The PDK used here is IHP SG13G2 with a modified .lib file: the timing, capacitance and power values were changed, while the .lef, .gds and wire RC files are unchanged. All results below are for the modified .lib, and differ from what the original PDK gives.

File: config.mk
export PLATFORM = ihp-sg13g2
export DESIGN_NAME = addernet_row_feeder
export DESIGN_NICKNAME = d
export VERILOG_FILES = /design/src/rtl/addernet_row_feeder.sv
export SDC_FILE = /design/constraint.sdc
export NUM_CORES = 1
export LEC_CHECK = 0
export BUFFER_PORTS_ARGS = -buffer_cell sg13g2_buf_2
export CORE_ASPECT_RATIO = 0.8
export CORE_MARGIN = 20
export CORE_UTILIZATION = 50
export DETAILED_ROUTE_END_ITERATION = 12
export GPL_ROUTABILITY_DRIVEN = 1
export GPL_TIMING_DRIVEN = 0
export LIB_FILES = /design/modified/sg13g2_stdcell_typ_1p20V_25C.lib
export PLACE_DENSITY = 0.82
export SLEW_MARGIN = 20
export SYNTH_ARGS = -nofsm -noshare
export SYNTH_HDL_FRONTEND = slang
export SYNTH_SLANG_ARGS = --single-unit
File: constraint.sdc
create_clock -name clk -period 1.7 [get_ports clk]
set_input_delay 0.17 -clock clk [delete_from_list [all_inputs] [get_ports clk]]
set_output_delay 0.17 -clock clk [all_outputs]
set_load 0.02 [all_outputs]
File: src/rtl/addernet_row_feeder.sv
// AdderNet row feeder: loads one weight into a PE row, then streams a
// skewed X vector into it, with a flush cycle and a done pulse.
module addernet_row_feeder #(
    parameter int BIT_WIDTH_XW  = 8,
    parameter int SKEW          = 0,
    parameter int BIT_WIDTH_LEN = 8
) (
    input  logic                     clk,
    input  logic                     rst,
    input  logic                     i_Start,
    input  logic [BIT_WIDTH_LEN-1:0] i_Len,
    input  logic                     i_Wvalid,
    output logic                     o_Wready,
    input  logic [BIT_WIDTH_XW-1:0]  i_Wdata,
    input  logic                     i_Wneg,
    input  logic                     i_Xvalid,
    output logic                     o_Xready,
    input  logic [BIT_WIDTH_XW-1:0]  i_Xdata,
    output logic [BIT_WIDTH_XW-1:0]  o_X,
    output logic [BIT_WIDTH_XW-1:0]  o_W,
    output logic                     o_StoreW,
    output logic                     o_NegZeroW,
    output logic                     o_Busy,
    output logic                     o_Done
);

    typedef enum logic [2:0] {
        S_IDLE,
        S_LOADW,
        S_SKEW,
        S_STREAM,
        S_FLUSH,
        S_DONE
    } state_t;

    localparam logic [4:0] SKEW_INIT = 5'(SKEW);

    state_t                   state;
    state_t                   state_nxt;
    logic [BIT_WIDTH_LEN-1:0] len_q;
    logic [BIT_WIDTH_LEN-1:0] xcnt;
    logic [BIT_WIDTH_LEN-1:0] xcnt_inc;
    logic [4:0]               skew_cnt;
    logic                     w_xfer;
    logic                     x_xfer;
    logic                     x_last;
    logic                     len_zero;

    // Handshake readies and busy are pure decodes of the state register.
    assign o_Busy   = (state != S_IDLE);
    assign o_Wready = (state == S_LOADW);
    assign o_Xready = (state == S_STREAM);

    assign w_xfer   = o_Wready & i_Wvalid;
    assign x_xfer   = o_Xready & i_Xvalid;
    // xcnt < len_q whenever streaming, so the increment cannot overflow.
    assign xcnt_inc = xcnt + 1'b1;
    assign x_last   = (xcnt_inc == len_q);
    assign len_zero = (len_q == '0);

    // Next-state decode for the job sequence.
    always_comb begin
        state_nxt = state;
        unique case (state)
            S_IDLE: begin
                if (i_Start) begin
                    state_nxt = S_LOADW;
                end
            end
            S_LOADW: begin
                if (w_xfer) begin
                    if (SKEW != 0) begin
                        state_nxt = S_SKEW;
                    end else if (!len_zero) begin
                        state_nxt = S_STREAM;
                    end else begin
                        state_nxt = S_FLUSH;
                    end
                end
            end
            S_SKEW: begin
                if (skew_cnt <= 5'd1) begin
                    state_nxt = len_zero ? S_FLUSH : S_STREAM;
                end
            end
            S_STREAM: begin
                if (x_xfer && x_last) begin
                    state_nxt = S_FLUSH;
                end
            end
            S_FLUSH: begin
                state_nxt = S_DONE;
            end
            S_DONE: begin
                state_nxt = S_IDLE;
            end
            default: begin
                state_nxt = S_IDLE;
            end
        endcase
    end

    // State register.
    always_ff @(posedge clk or posedge rst) begin
        if (rst) begin
            state <= S_IDLE;
        end else begin
            state <= state_nxt;
        end
    end

    // Job length latch, X transfer counter and skew down-counter.
    always_ff @(posedge clk or posedge rst) begin
        if (rst) begin
            len_q    <= '0;
            xcnt     <= '0;
            skew_cnt <= '0;
        end else begin
            if (state == S_IDLE && i_Start) begin
                len_q <= i_Len;
                xcnt  <= '0;
            end
            if (w_xfer) begin
                skew_cnt <= SKEW_INIT;
            end else if (state == S_SKEW) begin
                skew_cnt <= skew_cnt - 5'd1;
            end
            if (x_xfer) begin
                xcnt <= xcnt_inc;
            end
        end
    end

    // Registered drive to the PE row; weight and bypass hold between jobs.
    always_ff @(posedge clk or posedge rst) begin
        if (rst) begin
            o_X        <= '0;
            o_W        <= '0;
            o_StoreW   <= 1'b0;
            o_NegZeroW <= 1'b0;
            o_Done     <= 1'b0;
        end else begin
            o_X      <= x_xfer ? i_Xdata : '0;
            o_StoreW <= w_xfer;
            o_Done   <= (state == S_FLUSH);
            if (w_xfer) begin
                o_W        <= i_Wdata;
                o_NegZeroW <= i_Wneg;
            end
        end
    end

endmodule

File: ihp-sg13g2_excerpts/config.mk
# From ihp-sg13g2/config.mk (excerpt)
# A value set with ?= is a default, which the design's own settings replace.
export DONT_USE_CELLS += \
sg13g2_lgcp_1 \
sg13g2_sighold \
sg13g2_slgcp_1 \
sg13g2_dfrbp_2
export IO_PLACER_V ?= Metal2
export IO_PLACER_H ?= Metal3
export MIN_ROUTING_LAYER    ?= Metal2
export MAX_ROUTING_LAYER    ?= Metal5
File: ihp-sg13g2_excerpts/tech.lef
# From ihp-sg13g2/lef/sg13g2_tech.lef (excerpt)
LAYER Metal2
  TYPE ROUTING ;
  DIRECTION VERTICAL ;
  PITCH 0.48 ;
  WIDTH 0.20 ;
END Metal2
LAYER Metal3
  TYPE ROUTING ;
  DIRECTION HORIZONTAL ;
  PITCH 0.42 ;
  WIDTH 0.20 ;
END Metal3
LAYER Metal4
  TYPE ROUTING ;
  DIRECTION VERTICAL ;
  PITCH 0.48 ;
  WIDTH 0.20 ;
END Metal4
LAYER Metal5
  TYPE ROUTING ;
  DIRECTION HORIZONTAL ;
  PITCH 0.42 ;
  WIDTH 0.20 ;
END Metal5
# From ihp-sg13g2/lef/sg13g2_stdcell.lef (excerpt)
SITE CoreSite
  CLASS CORE ;
  SIZE 0.48 BY 3.78 ;
END CoreSite
File: ihp-sg13g2_excerpts/setRC.tcl
# From ihp-sg13g2/setRC.tcl (excerpt)
# kohm/um and pF/um, for estimates until the routed wires are extracted.
set_layer_rc -layer Metal2 -resistance 2.53519E-03 -capacitance 1.69121E-04
set_layer_rc -layer Metal3 -resistance 1.54329E-03 -capacitance 1.82832E-04
set_layer_rc -layer Metal4 -resistance 6.31424E-04 -capacitance 1.66454E-04
set_layer_rc -layer Metal5 -resistance 6.84051E-04 -capacitance 8.57431E-05
set_wire_rc -signal -resistance 2.07259E-03 -capacitance 1.73072E-04
set_wire_rc -clock -resistance 2.48603E-03 -capacitance 1.44812E-04
File: ihp-sg13g2_excerpts/modified/cells.lib
/* modified .lib (not the original values) */
/* An excerpt, not the whole library; the values are the modified ones that the flow read. It holds,
   for a selection of cell families, the type with the most instances after synthesis of the first
   run. Some cells of the worst setup path after synthesis of the first run are included. Delay
   tables are given for some arcs of that path, cut to the rows and columns near its slews and
   loads. Of an arc's conditions, only those that set its delay on the path are kept. Further tables
   are examples, with their first few index points only. Other cells, attributes and tables are
   omitted. */
/* /design/modified/sg13g2_stdcell_typ_1p20V_25C.lib (modified) */
library (sg13g2_stdcell_typ_1p20V_25C) {
  delay_model : table_lookup;
  capacitive_load_unit (1,pf);
  leakage_power_unit : "1pW";
  time_unit : "1ns";
  voltage_unit : "1V";
  nom_voltage : 1.2;
  power_lut_template (POWER_7x7ds1) {
    variable_1 : input_transition_time;
    variable_2 : total_output_net_capacitance;
  }
  lu_table_template (TIMING_DELAY_7x7ds1) {
    variable_1 : input_net_transition;
    variable_2 : total_output_net_capacitance;
  }
  power_lut_template (passive_POWER_7x1ds1) {
    variable_1 : input_transition_time;
  }
  cell (sg13g2_a21o_1) {
    area : 12.7008;
    pin (X) {
      direction : "output";
      function : "((A1*A2)+B1)";
      max_capacitance : 0.3;
      timing () {
        related_pin : "A2";
        timing_sense : positive_unate;
        timing_type : combinational;
        when : "!B1";
        cell_fall (TIMING_DELAY_7x7ds1) {
          index_1 ("0.0186, 0.0966, 0.174");
          index_2 ("0.001, 0.0234");
          values ( \
            "0.113625, 0.186487", \
            "0.148939, 0.222544", \
            "0.173515, 0.248676" \
          );
        }
      }
    }
    pin (A1) {
      direction : "input";
      capacitance : 0.00350568;
    }
    pin (A2) {
      direction : "input";
      capacitance : 0.00362147;
    }
    pin (B1) {
      direction : "input";
      capacitance : 0.0033948;
    }
  }
  cell (sg13g2_a21oi_1) {
    area : 9.072;
    cell_leakage_power : 96.1607;
    pin (Y) {
      direction : "output";
      function : "!((A1*A2)+B1)";
      max_capacitance : 0.3;
    }
    pin (A1) {
      direction : "input";
      capacitance : 0.00388796;
    }
    pin (A2) {
      direction : "input";
      capacitance : 0.00393384;
    }
    pin (B1) {
      direction : "input";
      capacitance : 0.00371299;
    }
  }
  cell (sg13g2_and2_1) {
    area : 9.072;
    cell_leakage_power : 77.0616;
    pin (X) {
      direction : "output";
      function : "(A*B)";
      max_capacitance : 0.3;
      timing () {
        related_pin : "B";
        timing_sense : positive_unate;
        timing_type : combinational;
        cell_rise (TIMING_DELAY_7x7ds1) {
          index_1 ("0.0186, 0.0966, 0.174");
          index_2 ("0.001, 0.0234");
          values ( \
            "0.0651952, 0.12853", \
            "0.0936394, 0.157701", \
            "0.113031, 0.178195" \
          );
        }
      }
    }
    pin (A) {
      direction : "input";
      capacitance : 0.00261884;
    }
    pin (B) {
      direction : "input";
      capacitance : 0.0026122;
    }
  }
  cell (sg13g2_buf_1) {
    area : 7.2576;
    cell_leakage_power : 104.801;
    pin (X) {
      direction : "output";
      function : "A";
      max_capacitance : 0.3;
      timing () {
        related_pin : "A";
        timing_sense : positive_unate;
        timing_type : combinational;
        cell_rise (TIMING_DELAY_7x7ds1) {
          index_1 ("0.0186, 0.0966, 0.174");
          index_2 ("0.001, 0.0234, 0.039");
          values ( \
            "0.0407547, 0.0945583, 0.130291", \
            "0.0680389, 0.122367, 0.158157", \
            "0.0851062, 0.140039, 0.175761" \
          );
        }
      }
    }
    pin (A) {
      direction : "input";
      capacitance : 0.00298767;
    }
  }
  cell (sg13g2_dfrbpq_1) {
    area : 48.9888;
    cell_leakage_power : 280.784;
    pin (Q) {
      direction : "output";
      function : "IQ";
      max_capacitance : 0.3;
      timing () {
        related_pin : "CLK";
        timing_sense : non_unate;
        timing_type : rising_edge;
        cell_rise (TIMING_DELAY_7x7ds1) {
          index_1 ("0.0186, 0.0966");
          index_2 ("0.0234, 0.039");
          values ( \
            "0.212694, 0.254277", \
            "0.249314, 0.291009" \
          );
        }
      }
    }
    pin (CLK) {
      direction : "input";
      capacitance : 0.00279738;
      internal_power () {
        rise_power (passive_POWER_7x1ds1) {
          index_1 ("0.0186, 0.0966, 0.174");
          values ( \
            "0.0113782, 0.0109803, 0.0110075" \
          );
        }
      }
    }
    pin (D) {
      direction : "input";
      capacitance : 0.00143382;
    }
    pin (RESET_B) {
      direction : "input";
      capacitance : 0.00513753;
    }
    ff (IQ,IQN) {
      clear : "RESET_B'";
      clocked_on : "CLK";
      next_state : "D";
    }
  }
  cell (sg13g2_inv_1) {
    area : 5.4432;
    cell_leakage_power : 52.2927;
    pin (Y) {
      direction : "output";
      function : "!(A)";
      max_capacitance : 0.3;
      timing () {
        related_pin : "A";
        timing_sense : negative_unate;
        timing_type : combinational;
        cell_rise (TIMING_DELAY_7x7ds1) {
          index_1 ("0.0186, 0.0966");
          index_2 ("0.001, 0.0234, 0.039");
          values ( \
            "0.020976, 0.0865948, 0.1307", \
            "0.0406301, 0.129927, 0.175789" \
          );
        }
      }
    }
    pin (A) {
      direction : "input";
      capacitance : 0.00329757;
    }
  }
  cell (sg13g2_mux2_1) {
    area : 18.144;
    cell_leakage_power : 172.437;
    pin (X) {
      direction : "output";
      function : "(!S*A0)+(S*A1)";
      max_capacitance : 0.3;
      timing () {
        related_pin : "A0";
        timing_sense : positive_unate;
        timing_type : combinational;
        cell_rise (TIMING_DELAY_7x7ds1) {
          index_1 ("0.0186, 0.0966, 0.174");
          index_2 ("0.001, 0.0234");
          values ( \
            "0.101091, 0.191455", \
            "0.146533, 0.237323", \
            "0.177456, 0.269389" \
          );
        }
      }
      internal_power () {
        related_pin : "S";
        rise_power (POWER_7x7ds1) {
          index_1 ("0.0186, 0.0966");
          index_2 ("0.001, 0.0234, 0.039");
          values ( \
            "0.0120721, 0.0125783, 0.0126149", \
            "0.0119506, 0.0124312, 0.0125088" \
          );
        }
      }
    }
    pin (A0) {
      direction : "input";
      capacitance : 0.00297519;
    }
    pin (A1) {
      direction : "input";
      capacitance : 0.00308653;
    }
    pin (S) {
      direction : "input";
      capacitance : 0.00540383;
    }
  }
  cell (sg13g2_nand2_1) {
    area : 7.2576;
    cell_leakage_power : 37.373;
    pin (Y) {
      direction : "output";
      function : "!(A*B)";
      max_capacitance : 0.3;
      timing () {
        related_pin : "A";
        timing_sense : negative_unate;
        timing_type : combinational;
        cell_rise (TIMING_DELAY_7x7ds1) {
          index_1 ("0.0186, 0.0966, 0.174");
          index_2 ("0.001, 0.0234, 0.039");
          values ( \
            "0.0179472, 0.0686196, 0.102776", \
            "0.0345274, 0.102315, 0.13769", \
            "0.0428016, 0.129013, 0.168613" \
          );
        }
      }
    }
    pin (A) {
      direction : "input";
      capacitance : 0.00415574;
    }
    pin (B) {
      direction : "input";
      capacitance : 0.00428849;
    }
  }
  cell (sg13g2_nor2_1) {
    area : 7.2576;
    cell_leakage_power : 63.0219;
    pin (Y) {
      direction : "output";
      function : "!(A+B)";
      max_capacitance : 0.3;
      timing () {
        related_pin : "A";
        timing_sense : negative_unate;
        timing_type : combinational;
        cell_rise (TIMING_DELAY_7x7ds1) {
          index_1 ("0.0186, 0.0966");
          index_2 ("0.001, 0.0234");
          values ( \
            "0.04027, 0.166", \
            "0.0629862, 0.195878" \
          );
        }
      }
    }
    pin (A) {
      direction : "input";
      capacitance : 0.00361841;
    }
    pin (B) {
      direction : "input";
      capacitance : 0.00347368;
    }
  }
  cell (sg13g2_o21ai_1) {
    area : 9.072;
    cell_leakage_power : 105.111;
    pin (Y) {
      direction : "output";
      function : "!((A1+A2)*B1)";
      max_capacitance : 0.3;
      timing () {
        related_pin : "A1";
        timing_sense : negative_unate;
        timing_type : combinational;
        cell_rise (TIMING_DELAY_7x7ds1) {
          index_1 ("0.0186, 0.0966");
          index_2 ("0.001, 0.0234");
          values ( \
            "0.051468, 0.172193", \
            "0.0734182, 0.197145" \
          );
        }
      }
      internal_power () {
        related_pin : "B1";
        rise_power (POWER_7x7ds1) {
          index_1 ("0.0186, 0.0966");
          index_2 ("0.001, 0.0234");
          values ( \
            "0.00157079, 0.00204713", \
            "0.00142854, 0.00182821" \
          );
        }
      }
    }
    pin (A1) {
      direction : "input";
      capacitance : 0.00465274;
    }
    pin (A2) {
      direction : "input";
      capacitance : 0.00461003;
    }
    pin (B1) {
      direction : "input";
      capacitance : 0.00442929;
    }
  }
  cell (sg13g2_or4_1) {
    area : 14.5152;
    cell_leakage_power : 93.0817;
    pin (X) {
      direction : "output";
      function : "(A+B+C+D)";
      max_capacitance : 0.3;
      timing () {
        related_pin : "B";
        timing_sense : positive_unate;
        timing_type : combinational;
        cell_fall (TIMING_DELAY_7x7ds1) {
          index_1 ("0.0186, 0.0966");
          index_2 ("0.001, 0.0234, 0.039");
          values ( \
            "0.239349, 0.354101, 0.408533", \
            "0.274363, 0.389322, 0.443994" \
          );
        }
      }
    }
    pin (A) {
      direction : "input";
      capacitance : 0.00248434;
    }
    pin (B) {
      direction : "input";
      capacitance : 0.00239726;
    }
    pin (C) {
      direction : "input";
      capacitance : 0.00236581;
    }
    pin (D) {
      direction : "input";
      capacitance : 0.002287;
    }
  }
  cell (sg13g2_xnor2_1) {
    area : 14.5152;
    cell_leakage_power : 153.866;
    pin (Y) {
      direction : "output";
      function : "!(A^B)";
      max_capacitance : 0.3;
      timing () {
        related_pin : "A";
        timing_sense : non_unate;
        timing_type : combinational;
        cell_fall (TIMING_DELAY_7x7ds1) {
          index_1 ("0.0186, 0.0966, 0.174");
          index_2 ("0.001, 0.0234, 0.039");
          values ( \
            "0.0373023, 0.110653, 0.160444", \
            "0.0594105, 0.13901, 0.189259", \
            "0.0738752, 0.163553, 0.215772" \
          );
        }
      }
    }
    pin (A) {
      direction : "input";
      capacitance : 0.00556557;
    }
    pin (B) {
      direction : "input";
      capacitance : 0.00503743;
    }
  }
}
The following results are with the modified .lib, not the original.
; ---- Yosys cells after proc, flatten, opt, wreduce, memory -nomap -nowiden
; Index checks and enable logic that the tools add are counted.
[classes]
addsub = 2
magnitude_cmp = 1
eq_ne = 9
n_mux = 11
bitwise = 2
reduce_logical = 8
[ops]
columns = operator, n
row1 = two-way mux 8 bit, 3
row2 = two-way mux 3 bit, 5
row3 = one-hot mux 3 bit (5 select lines), 1
row4 = two-way mux 5 bit, 2
row5 = adder 8 x 1 -> 8 bit (second input constant), 1
row6 = equality test 8 bit, 1
row7 = logical NOT 8 bit, 1
row8 = equality test 3 x 2 -> 1 bit (second input constant), 2
row9 = <= comparator 5 x 1 -> 1 bit (second input constant), 1
row10 = subtractor 5 x 1 -> 5 bit (second input constant), 1
row11 = inequality test 2 x 1 -> 1 bit (second input constant), 2
row12 = inequality test 2 bit (second input constant), 2
row13 = AND reduction 4 bit, 1
row14 = nonzero test 2 bit, 2
row15 = equality test 3 x 1 -> 1 bit (second input constant), 1
row16 = equality test 3 bit (second input constant), 1
row17 = logical NOT 3 bit, 1
row18 = nonzero test 3 bit, 1
row19 = AND 1 bit, 2
row20 = logical AND 1 bit, 2
[totals]
register_bits = 43
output_inout_bits = 22
elab_cells = 42

; ---- Longest topological paths before layout
; Gate-level depths: netlist of the first run.
[depth]
word_depth = 5
ltp_mapped = 8

; ---- Least setup slack after synthesis of the first run
; OpenSTA, ideal clock, no wires.
[synth_timing]
kind = register -> register
from = register xcnt[1]
to = register state[1]
setup_time_ns = 0.115
arrival_time_ns = 1.226
required_time_ns = 1.585
setup_slack_ns = 0.358
path_stages_with_launch = 8
synth_period_minus_slack_ns = 1.342
path_cell_list = dfrbpq_1 > and4_2 > and2_2 > and2_1 > buf_1 > xnor2_1 > or4_1 > a21o_1
[synth_via]
elab_chain_cells = 5
[synth_rtl]
columns = element, line_no
row1 = from (decl), 41  ; logic [BIT_WIDTH_LEN-1:0] xcnt;
row2 = from (signal assigned), 129  ; xcnt <= xcnt_inc;
row3 = adder 8 x 1 -> 8 bit, 57  ; assign xcnt_inc = xcnt + 1'b1;
row4 = equality test 8 bit, 58  ; assign x_last = (xcnt_inc == len_q);
row5 = logical AND 1 bit, 87  ; if (x_xfer && x_last) begin
row6 = inequality test 2 x 1 -> 1 bit (no line), n/a
row7 = AND reduction 4 bit (no line), n/a
row8 = to (signal assigned), 108  ; state <= state_nxt;
row9 = to (decl), 38  ; state_t state;
; Every way passes these cells.
; A chain may end at the register's enable or synchronous reset.

; ---- Worst setup path after layout of the first run
; Ends and elaborated chain as after synthesis.

; ---- The excerpt's cells in the synthesized netlist of the first run
[synth_cell_usage]
columns = cell_type, n, area_um2
row1 = dfrbpq_1, 43, 2106.5
row2 = o21ai_1, 20, 181.4
row3 = mux2_1, 18, 326.6
row4 = and2_1, 14, 127.0
row5 = xnor2_1, 11, 159.7
row6 = nand2_1, 11, 79.8
row7 = inv_1, 11, 59.9
row8 = nor2_1, 10, 72.6
row9 = a21oi_1, 6, 54.4
row10 = buf_1, 5, 36.3
row11 = a21o_1, 3, 38.1
row12 = or4_1, 1, 14.5
row13 = other types (18), 42, 484.4
row14 = total, 195, 3741.2

; ---- Worst setup path after synthesis of the first run, arc by arc
; OpenSTA, ideal clock, no wires.
[synth_path_start]
kind = register -> register
launch_clk_at_ns = 0.0000
[synth_path_arcs]
columns = cell_type, arc, edges, input_transition_ns, load_cap_pF, arc_delay_ns, t_out_ns
row1 = dfrbpq_1, CLK->Q, rise->rise, 0.0000, 0.0282, 0.2167, 0.2167
row2 = and4_2, B->X, rise->rise, 0.1174, 0.0204, 0.2173, 0.4340
row3 = and2_2, B->X, rise->rise, 0.0705, 0.0140, 0.1205, 0.5546
row4 = and2_1, B->X, rise->rise, 0.0453, 0.0030, 0.0807, 0.6352
row5 = buf_1, A->X, rise->rise, 0.0277, 0.0219, 0.0941, 0.7294
row6 = xnor2_1, A->Y, rise->fall, 0.0801, 0.0060, 0.0720, 0.8014
row7 = or4_1, B->X, fall->fall, 0.0459, 0.0074, 0.2846, 1.0860
row8 = a21o_1, A2->X, fall->fall, 0.0744, 0.0014, 0.1403, 1.2264
[synth_capture]
arrival_time_ns = 1.2264
required_time_ns = 1.5847
setup_slack_ns = 0.3583

The following results are with the modified .lib, not the original.
==> flow_summary.yaml, run 1 <==
status:
  outcome: "complete, no violations"
worst_hold_path:
  hold_path.class: "input port to flip-flop"
  holdPathEnd: "o_X[0]"
  hold_depth: 2
  hp-start: "i_Xdata[0]"
final_layout:
  post-route-util: 0.644
  final_cell_area_um2: 4470
  seq_area_um2: 2110
  area_delta_synth_final_pct: 19.4
  drive_gt1_frac: 0.256
  fin_cells: 273
  diodes: 0
  multiInputGateArea_um2: 1500
  nNetsFinal: 300
  fillCellCount: 339
synth:
  yosysTopAreaCell: "dfrbpq_1"
  syn_inst: 195
  synthesis.nets: 225
  synthFlopType: "dfrbpq_1"
  synthesis.area_um2: 3740
  synthTopCellsByArea: "dfrbpq_1, mux2_1, o21ai_1"
  seq_area_frac_synth: 0.563
  synth_area_per_cell_um2: 19.2
  synth_cell_type_count: 30
  yosys_register_bits: 43
  synth_top_area_frac: 0.563
  ys_warn_count: 1
detailed_routing:
  wl_mm: 6.84
  drt_first_pass_iters: 4
  post_drt_wl_per_cell_um: 25.1
  ant_nets: 0
  drtIter0Drc: 117
  drc: 0
  via_count: 1576
  avgViaCountPerCell: 5.77
setup_path:
  critPathMaxStageDelay_ns: 0.33
  crit-reg2reg-capture: "state[1]"
  start_kind: "flip-flop"
  critical-path-top-delay-family: "simple AND/OR/NAND/NOR gates"
  rrSetupSlack_ns: 0.20
  worstPathArrival_ns: 1.58
  path_buf_inv: 1
  end_kind: "flip-flop"
  r2r_start: "xcnt[1]"
  slowest_stage: "or4_1"
  worstPathRequired_ns: 1.78
  path_class: "flip-flop to flip-flop"
  crit_chain: "and4_2 -> and2_2 -> and2_1 -> buf_1 -> xnor2_1 -> or4_1 -> a21o_1"
  cp_max_fo: 7
  worstRegToRegCells: 7
power:
  powerDensity_nw_per_um2: 851
  static-leakage-power_nw: 160
  p_total_mw: 3.80
  ir_worst_vdd_mv: 6.91
global_route:
  grt_max_degree: 9
  grt_overflow: 0
  antenna_found_initial: 0
  grt_pass1_vias: 1665
  grt_util_all_layers: 0.0626
  grt_pass1_wl_mm: 10.8
floorplan:
  dieHeight_um: 117
  fp-row-count: 19
  die-width_um: 137
  start_util: 0.540
  ios: 52
  die_area_um2: 16000
  core-area_um2: 6930
  num_tap_cells: 0
timing:
  relSlewSlack: 0.882
  fin_ws_ns: 0.203
  fmax_ghz: 0.668
  slew_viol_final: 0
  fin_worst_skew_ns: 0.00545
  hold_viol: 0
  rsz0062_at_grt: "false"
  tightest_slew_ns: 0.297
  fin_tns_setup_ns: 0
  setup_viol: 0
  fin_crit_sh: 0.881
  holdWs_ns: 0.108
  post-route-min-period_ns: 1.50
  drv_fanout: 0
cts:
  cts_htree_levels: 3
  clk_pin_slew_worst_paths_ns: 0.03
  cts_buffers: 9
  cts_sinks: 43
  clock_latency_ns: 0.19
  clockRootBuffer: "buf_4"
  postCtsHoldBufs: 0
  cts_tree: "built"
  cts_buffer_depth: 2
  post_cts_resized: 0
  postCtsSetupBuffers: 0
placed_design:
  routabilityCongestion: 0.529
  dp_slack_ns: 0.228
  dpl-instance-area_um2: 4300
  dpl.hpwl_mm: 5.40
  placed_cells: 259
  port_buffers: 51
flow_run:
  maxCapViolations: 0
[synthesized netlist by cell type (5+ instances only)]
| cell | count |
|---|---|
| a21oi_1 | 6 |
| and2_1 | 14 |
| buf_1 | 5 |
| dfrbpq_1 | 43 |
| inv_1 | 11 |
| mux2_1 | 18 |
| nand2_1 | 11 |
| nand3_1 | 6 |
| nor2_1 | 10 |
| nor4_1 | 9 |
| o21ai_1 | 20 |
| xnor2_1 | 11 |
[layer usage]
layer | up-vias | track usage | wire length, µm
Metal1 | 862 | - | -
Metal2 | 696 | 0.146 | 3650
Metal3 | 18 | 0.107 | 3120
Metal4 | 0 | 0 | 76
Metal5 | - | 0 | 0
[worst register-to-register path: cells and delay by family, from the launching register on]
family,cells,stage delay (ns)
simple gates,4,0.79
flops,1,0.25
compound gates,1,0.16
buf+inv,1,0.11
xor+xnor,1,0.09
[report_power, final]
group	total (mW)	internal (mW)	switching, mW
combinational	1.24	0.630	0.610
clock	0.461	0.226	0.236
sequential	2.10	1.91	0.188
[flip-flops by register name (all words and copies together), names as in the netlist]
register	cells
o_StoreW	1
xcnt	8
skew_cnt	5
o_NegZeroW	1
o_W	8
state	3
o_X	8
o_Done	1
len_q	8
[cells by family after synthesis]
kind of cell           count (synthesis)  synth area share
AO/OA/AOI/OAI                         32            0.0829
XOR/XNOR                              14            0.0543
buffers and inverters                 19            0.0359
flip-flops                            43             0.563
multiplexers                          18            0.0873
AND/OR/NAND/NOR                       69             0.177
[how the worst max path moves through the flow]
stage	startpoint	end	slack (ns)	cells after the start
final	xcnt[1]	state[1]	0.20	7
after detailed placement	xcnt[1]	state[1]	0.23	7
after global placement	rst	xcnt[6]	0.26	2
after global routing	xcnt[1]	state[1]	0.12	7
after floorplan	xcnt[1]	state[1]	0.36	7
after CTS	xcnt[1]	state[1]	0.21	7
[cell usage in the layout, fill, tap and decap left out]
cell / instances
nand3b_1: 1
and4_2: 2
nor2b_1: 1
a221oi_1: 1
a22oi_1: 2
nor4_2: 1
nor2_1: 10
a21oi_1: 6
nand2_1: 11
a21o_1: 3
or4_1: 1
and2_1: 14
o21ai_1: 20
xor2_1: 3
buf_2: 52
buf_1: 23
nor4_1: 9
nand3_1: 6
nor3_1: 3
xnor2_1: 11
or2_1: 1
inv_1: 11
and2_2: 2
buf_4: 11
nand2_2: 1
mux2_1: 18
nand2b_1: 2
nor2b_2: 1
and3_1: 3
dfrbpq_1: 43
[layout make-up]
cell class	instances	share of cell area
buffer	8	0.0167
inverter	11	0.0134
clock buffer	14	0.0374
sequential	43	0.472
timing repair buffer	64	0.125
multi-input combinational	133	0.336
No activity file was read; power rests on OpenSTA's default activity.
==> run 2: changes to the inputs <==
CORE_UTILIZATION = 40   (was 50)
PLACE_DENSITY = 0.69   (was 0.82)
The following results are with the modified .lib, not the original.
==> flow_summary.yaml, run 2 (synthesized netlist as in run 1, its figures left out) <==
worst_hold_path:
  hold_path.class: "input port to flip-flop"
cts:
  postCtsSetupBuffers: 0
  clock_latency_ns: 0.20
  clk_pin_slew_worst_paths_ns: 0.04
  postCtsHoldBufs: 0
  clockRootBuffer: "buf_4"
  cts_buffers: 9
  cts_htree_levels: 3
  cts_tree: "built"
  cts_buffer_depth: 2
  post_cts_resized: 0
  cts_sinks: 43
flow_run:
  maxCapViolations: 0
power:
  ir_worst_vdd_mv: 8.93
  static-leakage-power_nw: 271
  powerDensity_nw_per_um2: 848
final_layout:
  fillCellCount: 540
  nNetsFinal: 300
  final_cell_area_um2: 4470
  area_delta_synth_final_pct: 19.4
  diodes: 0
  drive_gt1_frac: 0.256
  final_common_cell: "buf_2"
  seq_area_um2: 2110
  multiInputGateArea_um2: 1500
  layout_common_cells: "buf_2, dfrbpq_1, buf_1"
timing:
  slew_viol_final: 0
  hold_viol: 0
  fin_crit_sh: 0.861
  rsz0062_at_grt: "false"
  tightest_slew_ns: 0.237
  relSlewSlack: 0.906
  fmax_ghz: 0.683
  setup_viol: 0
  fin_tns_setup_ns: 0
  fin_worst_skew_ns: 0.00611
  drv_fanout: 0
  post-route-min-period_ns: 1.46
detailed_routing:
  ant_nets: 0
  avgViaCountPerCell: 5.67
  drtIter0Drc: 73
  via_count: 1547
  drc: 0
  post_drt_wl_per_cell_um: 24.7
  wl_mm: 6.75
  drt_first_pass_iters: 4
setup_path:
  worstPathRequired_ns: 1.79
  path_class: "flip-flop to flip-flop"
  crit_chain: "and4_2 -> and2_2 -> and2_1 -> buf_1 -> xnor2_1 -> or4_1 -> a21o_1"
  start_kind: "flip-flop"
  rrSetupSlack_ns: 0.24
  critPathMaxStageDelay_ns: 0.30
  path_buf_inv: 1
  cp_max_fo: 7
  end_kind: "flip-flop"
  critical-path-top-delay-family: "simple AND/OR/NAND/NOR gates"
  worstPathArrival_ns: 1.56
  slowest_stage: "or4_1"
global_route:
  grt_pass1_vias: 1670
  grt_util_all_layers: 0.0523
  grt_overflow: 0
  antenna_found_initial: 0
  grt_max_degree: 9
  grt_pass1_wl_mm: 10.7
placed_design:
  dpl.hpwl_mm: 5.18
  routabilityCongestion: 0.555
  port_buffers: 51
  dpl-instance-area_um2: 4300
floorplan:
  fp-row-count: 22
  num_tap_cells: 0
  ios: 52
  start_util: 0.418
  dieHeight_um: 127
  die_area_um2: 18700
  core-area_um2: 8940
  die-width_um: 148
status:
  outcome: "complete, no violations"
[run 2: final timing paths]
| path | cells after the start | end | from |
|---|---|---|---|
| min in group asynchronous | 3 | skew_cnt[2] | rst |
| worst min register to register | 1 | xcnt[7] | xcnt[7] |
| worst min-delay path | 2 | o_X[0] | i_Xdata[0] |
| max in group asynchronous | 5 | o_X[1] | rst |
| worst max register to register | 7 | state[1] | xcnt[1] |
| worst max-delay path | 7 | state[1] | xcnt[1] |
[run 2: area by class of cell]
class / instances / share of cell area
Clock buffer: 14 / 0.0374
Sequential cell: 43 / 0.472
Inverter: 11 / 0.0134
Timing Repair Buffer: 64 / 0.125
Multi-Input combinational cell: 133 / 0.336
Buffer: 8 / 0.0167
[run 2: worst reg2reg max path, stage delays in order (launching register included)]
cell and delay [ns]:
dfrbpq_1 0.26, and4_2 0.24, and2_2 0.13, and2_1 0.08, buf_1 0.11, xnor2_1 0.08, or4_1 0.30, a21o_1 0.15
[run 2: per-layer routing]
layer | vias to the layer above | GRT usage | wire, µm
Metal2 | 679 | 0.120 | 3310
Metal5 | - | 0 | 0
Metal1 | 858 | - | -
Metal3 | 10 | 0.0927 | 3390
Metal4 | 0 | 0 | 52
[run 2: per-stage QoR]
step	hold slack [ns]	setup WS (ns)	std cells	power (mW)	util
after floorplan	0.251	0.358	195	2.98	-
final	0.0995	0.236	273	3.79	0.499
after CTS	0.0934	0.247	273	3.82	0.499
after global placement	0.278	0.202	246	3.29	0.470
after detailed placement	0.284	0.256	259	3.34	0.481
after global routing	0.0815	0.147	273	3.97	0.499
[run 2: power breakdown]
group | total [mW] | switching (mW) | internal [mW]
combinational | 1.22 | 0.588 | 0.631
clock | 0.476 | 0.250 | 0.226
sequential | 2.09 | 0.182 | 1.91
==> run 3: changes to the inputs <==
clock period = 1.5 ns   (was 1.7 ns; I/O delays follow)
The following results are with the modified .lib, not the original.
==> flow_summary.yaml, run 3 (synthesized netlist as in run 1, its figures left out) <==
status:
  outcome: "complete, no violations"
placed_design:
  dpl-instance-area_um2: 4300
  port_buffers: 51
  placed_cells: 259
  dpl.hpwl_mm: 5.18
  routabilityCongestion: 0.555
timing:
  drv_fanout: 0
  slew_viol_final: 0
  setup_viol: 0
  hold_viol: 0
  post-route-min-period_ns: 1.40
  fmax_ghz: 0.716
  fin_worst_skew_ns: 0.00595
  relSlewSlack: 0.906
  tightest_slew_ns: 0.236
  fin_crit_sh: 0.931
  holdWs_ns: 0.0808
detailed_routing:
  drtIter0Drc: 69
  drt_first_pass_iters: 4
  drc: 0
  post_drt_wl_per_cell_um: 24.9
  ant_nets: 0
  via_count: 1568
  wl_mm: 6.85
  avgViaCountPerCell: 5.70
floorplan:
  fp-row-count: 22
  core-area_um2: 8940
  die-width_um: 148
  start_util: 0.418
  die_area_um2: 18700
  dieHeight_um: 127
  ios: 52
  num_tap_cells: 0
power:
  power_frac_comb: 0.326
  p_int_mw: 3.15
  static-leakage-power_nw: 271
  ir_worst_vdd_mv: 10.9
  p_sw_frac: 0.271
  powerDensity_nw_per_um2: 963
  seqPwrFrac: 0.549
  switching_power_mw: 1.17
  clkPwrFrac: 0.125
global_route:
  grt_max_degree: 9
  grt_pass1_wl_mm: 10.7
  grt_pass1_vias: 1670
  antenna_found_initial: 0
  grt_overflow: 0
  grt_util_all_layers: 0.0523
cts:
  cts_sinks: 43
  cts_htree_levels: 3
  cts_tree: "built"
  clk_pin_slew_worst_paths_ns: 0.04
  clock_latency_ns: 0.20
  cts_buffers: 9
  clockRootBuffer: "buf_4"
  cts_buffer_depth: 2
final_layout:
  final_cell_area_um2: 4490
  seq_area_um2: 2110
  fillCellCount: 536
  multiInputGateArea_um2: 1500
  drive_gt1_frac: 0.273
  final_common_cell: "buf_2"
  diodes: 0
  layout_common_cells: "buf_2, dfrbpq_1, buf_1"
  nNetsFinal: 302
  area_delta_synth_final_pct: 20.0
  post-route-util: 0.502
  fin_cells: 275
worst_hold_path:
  hold_path.class: "input port to flip-flop"
flow_run:
  maxCapViolations: 0
setup_path:
  crit_chain: "buf_2 -> nor2b_2 -> and2_2 -> and2_1 -> buf_4 -> nand3_1 -> or4_1 -> a21o_1"
  worstPathArrival_ns: 1.49
  cp_max_fo: 8
  start_kind: "flip-flop"
  worstPathRequired_ns: 1.59
  end_kind: "flip-flop"
  critPathMaxStageDelay_ns: 0.31
  path_class: "flip-flop to flip-flop"
  slowest_stage: "or4_1"
[run 3: routing by layer]
metal | global-route usage | share of wire | wire (µm) | up-vias
Metal4 | 0 | 0.0057 | 39 | 0
Metal5 | 0 | 0 | 0 | -
Metal1 | - | - | - | 864
Metal2 | 0.120 | 0.50 | 3410 | 694
Metal3 | 0.0927 | 0.50 | 3400 | 10
[run 3: critical path, delay by kind of cell, from the launching register on]
kind | cells | cell delay (ns)
buffers and inverters | 2 | 0.20
flip-flops | 1 | 0.18
AO/OA/AOI/OAI | 1 | 0.15
AND/OR/NAND/NOR | 5 | 0.76
[run 3: power by group through the flow]
stage / clock network (mW) / registers [mW] / logic, mW
6_report: 0.539 / 2.38 / 1.41
5_1_grt: 0.595 / 2.42 / 1.53
4_1_cts: 0.550 / 2.38 / 1.40
3_5_place_dp: 0 / 2.39 / 1.39
3_3_place_gp: 0 / 2.39 / 1.34
2_1_floorplan: 0 / 2.44 / 0.930
[run 3: through the flow]
step	setup slack, ns	setup TNS, ns	power, mW
after floorplan	0.158	0	3.37
after global placement	0.0221	0	3.73
after detailed placement	0.0564	0	3.79
after CTS	0.0468	0	4.33
after global routing	-0.000933	-0.000933	4.54
final	0.104	0	4.32
[run 3: layout make-up]
class                           count  share of cell area
Sequential cell                    43               0.470
Multi-Input combinational cell    133               0.334
Timing Repair Buffer               66               0.128
Clock buffer                       14              0.0372
Buffer                              8              0.0166
Inverter                           11              0.0133
[run 3: path summary, 6_finish.rpt]
kind | endpoint | cells past startpoint | start | slack (ns)
worst min register to register | xcnt[7] | 1 | xcnt[7] | 0.29
worst max-delay path | state[1] | 8 | state[0] | 0.10
worst max register to register | state[1] | 8 | state[0] | 0.10
min in group asynchronous | skew_cnt[2] | 3 | rst | 0.32
worst min-delay path | o_X[0] | 2 | i_Xdata[0] | 0.08
max in group asynchronous | o_X[1] | 5 | rst | 0.80
[run 3: repair_timing]
item                                    in CTS  in global routing
hold buffers                                 0                  0
endpoints found under the setup margin       0                  2
resized for setup                            0                  5
setup buffers                                0                  2
